==> src/rtl/icache_dm.sv <==
// Direct-mapped instruction cache: 4-word lines, zero-latency hits, 4-beat in-order refill.
// Single clock, synchronous active-high reset.
module icache_dm #(
  parameter int unsigned ADDRESS_WIDTH = 32,
  parameter int unsigned LINES         = 16
) (
  input  logic                     clk,
  input  logic                     rst,
  input  logic [ADDRESS_WIDTH-1:0] PCF,
  output logic [31:0]              InstrF,
  output logic                     StallF,
  input  logic                     inval,
  output logic                     mem_req,
  output logic [ADDRESS_WIDTH-1:0] mem_addr,
  input  logic [31:0]              mem_rdata,
  input  logic                     mem_rvalid,
  output logic [31:0]              miss_count
);

  localparam int unsigned IdxW = $clog2(LINES);
  localparam int unsigned TagW = ADDRESS_WIDTH - 4 - IdxW;
  localparam logic [31:0] Nop  = 32'h0000_0013;

  typedef enum logic [0:0] {StIdle, StRefill} state_e;

  state_e            state_q;
  logic [LINES-1:0]  valid_q;
  logic [TagW-1:0]   tag_q [LINES];
  logic [31:0]       data_q [LINES][4];
  logic [1:0]        beat_q;
  logic [TagW-1:0]   refill_tag_q;
  logic [IdxW-1:0]   refill_idx_q;
  logic              inval_pend_q;
  logic              mem_req_q;
  logic [31:0]       miss_count_q;

  logic [1:0]        pc_off;
  logic [IdxW-1:0]   pc_idx;
  logic [TagW-1:0]   pc_tag;
  logic              hit;
  logic              unused_pcf;

  assign pc_off     = PCF[3:2];
  assign pc_idx     = PCF[IdxW+3:4];
  assign pc_tag     = PCF[ADDRESS_WIDTH-1:IdxW+4];
  assign unused_pcf = ^PCF[1:0];

  assign hit = (state_q == StIdle) && valid_q[pc_idx] && (tag_q[pc_idx] == pc_tag);

  assign StallF     = ~hit;
  // Reset forces NOP even if a still-valid line would hit before the reset edge.
  assign InstrF     = (hit && !rst) ? data_q[pc_idx][pc_off] : Nop;
  assign mem_req    = mem_req_q;
  assign mem_addr   = {refill_tag_q, refill_idx_q, 4'b0000};
  assign miss_count = miss_count_q;

  always_ff @(posedge clk) begin
    if (rst) begin
      state_q      <= StIdle;
      valid_q      <= '0;
      beat_q       <= '0;
      refill_tag_q <= '0;
      refill_idx_q <= '0;
      inval_pend_q <= 1'b0;
      mem_req_q    <= 1'b0;
      miss_count_q <= '0;
    end else begin
      if (inval) valid_q <= '0;
      unique case (state_q)
        StIdle: begin
          if (!hit) begin
            state_q      <= StRefill;
            refill_tag_q <= pc_tag;
            refill_idx_q <= pc_idx;
            beat_q       <= '0;
            inval_pend_q <= 1'b0;
            mem_req_q    <= 1'b1;
            miss_count_q <= miss_count_q + 32'd1;
          end
        end
        StRefill: begin
          if (inval) inval_pend_q <= 1'b1;
          if (mem_rvalid) begin
            beat_q <= beat_q + 2'd1;
            if (beat_q == 2'd3) begin
              // An invalidate seen at any point in the refill leaves the line invalid.
              tag_q[refill_idx_q]   <= refill_tag_q;
              valid_q[refill_idx_q] <= !(inval || inval_pend_q);
              state_q               <= StIdle;
              mem_req_q             <= 1'b0;
            end
          end
        end
        default: state_q <= StIdle;
      endcase
    end
  end

  always_ff @(posedge clk) begin
    if (!rst && (state_q == StRefill) && mem_rvalid) begin
      data_q[refill_idx_q][beat_q] <= mem_rdata;
    end
  end

endmodule

==> config.mk <==
export PLATFORM = asap7
export DESIGN_NAME = icache_dm
export DESIGN_NICKNAME = d
export VERILOG_FILES = /design/src/rtl/icache_dm.sv
export SDC_FILE = /design/constraint.sdc
export NUM_CORES = 2
export LEC_CHECK = 0
export ABC_AREA = 1
export BUFFER_PORTS_ARGS = -buffer_cell BUFx2_ASAP7_75t_R
export CAP_MARGIN = 30
export CORE_ASPECT_RATIO = 1.25
export CORE_UTILIZATION = 57
export CORNER = WC
export DETAILED_ROUTE_END_ITERATION = 6
export HOLD_SLACK_MARGIN = 12.0
export PLACE_DENSITY = 0.88
export SETUP_SLACK_MARGIN = 2.0
export SLEW_MARGIN = 25
export SYNTH_ARGS = -nofsm -noshare
export SYNTH_HDL_FRONTEND = slang
export SYNTH_SLANG_ARGS = --single-unit
export TNS_END_PERCENT = 1
==> constraint.sdc <==
# times in ps, capacitances in fF
create_clock -name clk -period 670 [get_ports clk]
set_input_delay 67 -clock clk [delete_from_list [all_inputs] [get_ports clk]]
set_output_delay 67 -clock clk [all_outputs]
set_load 1 [all_outputs]
; Yosys cells after proc, flatten, opt, wreduce, memory -nomap -nowiden
; Memory sizes are Yosys's and may differ from the RTL's.
; Index checks and enable logic that the tools add are counted.
[word_totals]
ff_bits = 81
ramBits = 2432
in_bits = 68
out_inout_bits = 98
word_cells = 79
mem_count = 2
[mem_list]
columns = name, words, width, read_ports, rd_ports_with_merged_regs, write_ports, line_no
row1 = data_q, 16, 128, 1, 0, 1, 29  ; logic [31:0] data_q [LINES][4];
row2 = tag_q, 16, 24, 1, 0, 1, 28  ; logic [TagW-1:0] tag_q [LINES];
[classes]
n_addsub = 2
order_cmp = 6
eq_ne = 6
n_mux = 37
bitwise_logic = 4
n_reduce_logical = 14
[ops]
columns = op, count
row1 = two-way mux 128 bit, 1
row2 = two-way mux 32 bit, 4
row3 = two-way mux 16 bit, 5
row4 = binary-select mux 32 bit (select 2 bit), 1
row5 = demux 32 bit (select 2 bit), 1
row6 = adder 32 x 1 -> 32 bit (second input constant), 1
row7 = == test 24 bit, 1
row8 = bitwise mux 16 bit, 1
row9 = two-way mux 1 bit, 16
row10 = less-than comparator 4 x 5 -> 1 bit (second input constant), 2
row11 = logical AND 1 bit, 7
row12 = greater-or-equal comparator 3 bit (second input constant), 2
row13 = inequality test 2 bit (second input constant), 3
row14 = NOT 2 -> 3 bit, 2
row15 = case mux 1 bit (2 select lines), 3
row16 = AND reduction 2 bit, 3
row17 = binary-select mux 1 bit (select 4 bit), 1
row18 = demux 1 bit (select 4 bit), 1
row19 = greater-or-equal comparator 4 x 1 -> 1 bit (second input constant), 1
row20 = two-way mux 2 bit, 2
row21 = case mux 2 bit (2 select lines), 1
row22 = less-than comparator 3 x 1 -> 1 bit (second input constant), 1
row23 = AND reduction 3 bit, 1
row24 = adder 2 x 1 -> 2 bit (second input constant), 1
row25 = 5 further kinds, 7

; Longest topological paths before layout
[logic_depth]
depth_word = 8
ltp_mapped = 20
ltp_nobuf = 16

; Least setup slack after synthesis
; Ideal clock, no wire load.
[synth_path]
kind = input-to-output
start = input PCF[5]
end = output InstrF[0]
t_arrival_ps = 591.2
required_time_ps = 603.0
setup_slack_ps = 11.8
cell_stages = 16
n_path_buf = 4
cell_sequence = BUFx6f INVx3 BUFx12f BUFx4f AOI211x1 NOR2x1 NOR2x1 NOR2x1 XOR2x2 NOR3x1 NAND3x2 NOR2x2 NAND2x2 BUFx6f INVx3 NAND2x2
[synth_between]
elab_chain_len = 6
elab_cells_between_ends = 12
cone_classes = eq/ne (1) / mux (6) / reduce/logical (3) / memory (2)
[synth_rtl]
columns = item, line_no
row1 = "start, declared", 9  ; input logic [ADDRESS_WIDTH-1:0] PCF,
row2 = "parallel branches: the longest is 5 deep, another holds memory read (16 x 24 bit)", --
row3 = two-way mux 32 bit *, 52  ; assign InstrF = (hit && !rst) ? data_q[pc_idx][pc_off] : Nop;
row4 = "end, declared", 10  ; output logic [31:0] InstrF,
; Every way passes the cells marked *. The select of a mux whose other input is x is not followed.

; Final worst setup path
[layout_path]
start = memory tag_q[5][11] (netlist bit)
end = output InstrF[8]
[layout_between]
elab_chain_len = 5
[layout_rtl]
columns = item, line_no
row1 = "start, declared", 28
row2 = memory read (16 x 24 bit), --
row3 = == test 24 bit, 48  ; assign hit = (state_q == StIdle) && valid_q[pc_idx] && (tag_q[pc_idx] == pc_tag);
row4 = logical AND 1 bit, 48
row5 = logical AND 1 bit, 52
row6 = two-way mux 32 bit, 52
; No other way between the ends.

==> flow_metrics.env <==
export IMPL_outcome="finished with violations"
export IMPL_violations="negative setup slack"
export IMPL_drive_gt1_share_pct=23.6
export IMPL_crit_type="reg -> out"
export IMPL_hpwl_um=27200
export IMPL_cap_violations=0
export IMPL_vias_per_cell=8.54
export IMPL_grt_use_total_pct=14.8
export IMPL_multi_input_area_sq_um=886
export IMPL_synth_top_area_cell="DFFHQNx1"
export IMPL_finalWorstSetupSlack_ps=-168
export IMPL_layout_common_cells="AO21x1, DFFHQNx1, NAND2x1"
export IMPL_drc=0
export IMPL_root_buffer="BUFx16f"
export IMPL_yosysWarnings=1
export IMPL_fin_crit_ps=838
export IMPL_finalPower_mw=7.90
export IMPL_startpoint="tag_q[5][11]$_DFFE_PP_"
export IMPL_hold_viol_final=0
export IMPL_p_leak_nw=23900
export IMPL_hp_class="in -> reg"
export IMPL_gr_total_overflow=0
export IMPL_io_pins=166
export IMPL_final_max_slew_violation_count=0
export IMPL_clk_latency_ps=176
export IMPL_skew_ps=18.7
export IMPL_slew_headroom_pct=22.7
export IMPL_num_fill_cells=13800
export IMPL_hold_depth=4
export IMPL_ys_seq_area_share_pct=42.0
export IMPL_min_from="mem_rdata[12]"
export IMPL_grt_start_max_net_pins=81
export IMPL_endpoint_kind="output pin"
export IMPL_gp_congestion=0.603
export IMPL_drt_iter0_drc=2884
export IMPL_r2r_start="tag_q[10][0]$_DFFE_PP_"
export IMPL_worstSetupStartpointType="flop"
export IMPL_cp_max_fo=14
export IMPL_cpMaxStageDelayCell="DFFHQNx1"
export IMPL_die_area_sq_mm=0.00328
export IMPL_final_net_count=14000
export IMPL_syn2layout_area_growth_pct=6.33
export IMPL_setup_viol=36
export IMPL_rsz0062_at_grt="true"
export IMPL_rows=228
export IMPL_cts_buffer_depth=4
export IMPL_tritoncts="built"
export IMPL_power_density_mw_per_mm2=4260
export IMPL_seqCellArea_sq_um=733
export IMPL_path_cells="NAND2x1 -> AOI21x1 -> AOI21x1 -> NAND2x1 -> INVx1 -> OAI21x1 -> NAND2x1 -> NOR2x1 -> NAND2x1 -> NOR2x1 -> NAND2x2 -> NOR2x2 -> NAND2x2 -> BUFx6f -> BUFx12f -> AOI21x1 -> BUFx3"
export IMPL_max_stage_delay_ps=93
export IMPL_fp_dieH_um=63.8
export IMPL_portBuffers=159
export IMPL_path_common_cell="NAND2x1"
export IMPL_synth_cells=13800
export IMPL_start_util_pct=57.3
export IMPL_htree_num_levels=4
export IMPL_core_area_sq_mm=0.00304
export IMPL_avgSynthCellArea_sq_um=0.126
export IMPL_clkTransAtPathRegs_ps=25
export IMPL_r2r_slack_ps=-7
export IMPL_vias=125000
export IMPL_dp_slack_ps=-105
export IMPL_cts_buffers=140
export IMPL_diodes=0
export IMPL_grt_pass1_wl_um=62800
export IMPL_r2r_cells=19
export IMPL_max_freq_mhz=1190
export IMPL_ir_worst_vdd_uv=2820
export IMPL_yosysUniqueCellTypes=39
export IMPL_synth_seq_cells=2513
export IMPL_cts_sinks=2513
export IMPL_drtAntennaViolNets=0
export IMPL_dp_cells=14100
export IMPL_stdcell_count=14600
export IMPL_final_common_cell="AO21x1"
export IMPL_synth_top_cell_area_share_pct=42.0
export IMPL_crit_arrival_ps=771
export IMPL_grt_pass1_vias=112000
export IMPL_synth_area_leaders="DFFHQNx1, AO21x1, NAND2x1"
export IMPL_die_w_um=51.5
export IMPL_dr_pass1_iters=6
export IMPL_wl_per_cell_um=2.88
export IMPL_tightest_slew_ps=247
export IMPL_timing_final_crit_share_pct=125
export IMPL_syn_cell_area_sq_mm=0.00174
export IMPL_wl_um=42000
export IMPL_required_ps=603
cells by family after synthesis:
kind of cell | count (synthesis) | share of synthesized area, %
AO/OA/AOI/OAI | 5914 | 32.4
AND/OR/NAND/NOR | 3579 | 18.3
flip-flops | 2513 | 42.0
buffers and inverters | 1818 | 7.17
XOR/XNOR | 7 | 0.0644
other | 1 | 0.00251
cells in the mapped netlist:
cell	count
AND5x1	3
BUFx4	2
NOR3x1	10
NOR2x2	34
INVx3	3
BUFx3	47
AOI21x1	345
NAND3x1	37
BUFx12f	8
AO21x1	3562
OR2x2	54
OA21x2	1559
AND2x2	116
AND4x1	6
OAI21x1	344
NAND2x2	6
BUFx4f	27
AO221x1	3
NOR2x1	1230
OA211x2	10
BUFx2	1190
BUFx6f	40
AO32x1	61
NAND3x2	1
NAND2x1	1971
AO22x1	1
TIELOx1	1
OR3x1	31
AOI22x1	5
OR4x1	1
AND2x4	3
BUFx5	9
DFFHQNx1	2513
INVx2	2
OR5x1	1
INVx1	490
XOR2x2	7
AOI211x1	24
AND3x1	75
through the flow:
stage / TNS [ps] / instance area, sq um / utilization (%) / hold WS (ps)
global placement: -6159 / 1760 / 57.8 / 80.2
finish: -5154 / 1850 / 60.9 / 20.7
detailed placement: -6452 / 1760 / 57.8 / 84.3
floorplan: 0 / 1740 / - / 58.3
global route: -6395 / 1850 / 60.9 / 12.3
CTS: -5512 / 1850 / 60.8 / 12.2
cell type report:
class	instances	share of cell area (%)
Multi-Input combinational cell	9500	47.8
Sequential cell	2513	39.5
Timing Repair Buffer	1263	6.48
Clock buffer	211	3.95
Inverter	495	1.20
Tap cell	571	0.898
Clock inverter	24	0.154
Tie cell	4	0.00944
critical path: cells and delay by family, from the launching register on:
kind / cells / cell delay, ps
compound gates: 4 / 100
buf+inv: 4 / 135
flops: 1 / 93
simple gates: 9 / 256
routing by layer:
layer  vias to the layer above  wire length, um  global-route usage (%)
M4                         753             6230                    2.91
M5                          20             1030                    2.41
M2                       68000            13100                    33.5
M7                           -                0                       0
M1                       46200                -                       -
M6                           0               32                       0
M3                        9612            21700                    32.9
sequential cells by signal, summed over array words and instances (netlist names):
signal        count
beat_q            2
data_q         2048
inval_pend_q      1
mem_req           1
miss_count       32
refill_idx_q      4
refill_tag_q     24
state_q           1
tag_q           384
valid_q          16
worst paths after layout:
check                                               endpoint
worst max-delay path                               InstrF[8]
worst min-delay path                data_q[7][108]$_DFFE_PP_
worst max register to register  refill_tag_q[9]$_SDFFE_PP0P_
worst min register to register          mem_req$_SDFFE_PP0P_
where the power goes:
part | switching, mW | internal (mW) | total (mW) | leakage, nW
Combinational | 0.466 | 0.463 | 0.943 | 14000
Clock | 1.23 | 1.93 | 3.16 | 1650
Sequential | 0.0838 | 3.70 | 3.79 | 8300
what timing repair did:
action | CTS | global route
hold buffers | 182 | 0
hold endpoints to repair | 810 | 0
setup endpoints to repair | 33 | 54
setup buffers | 7 | 13
resized for setup | 17 | 20
pin swaps | 4 | 9
No activity file was read; power rests on OpenSTA's default activity.
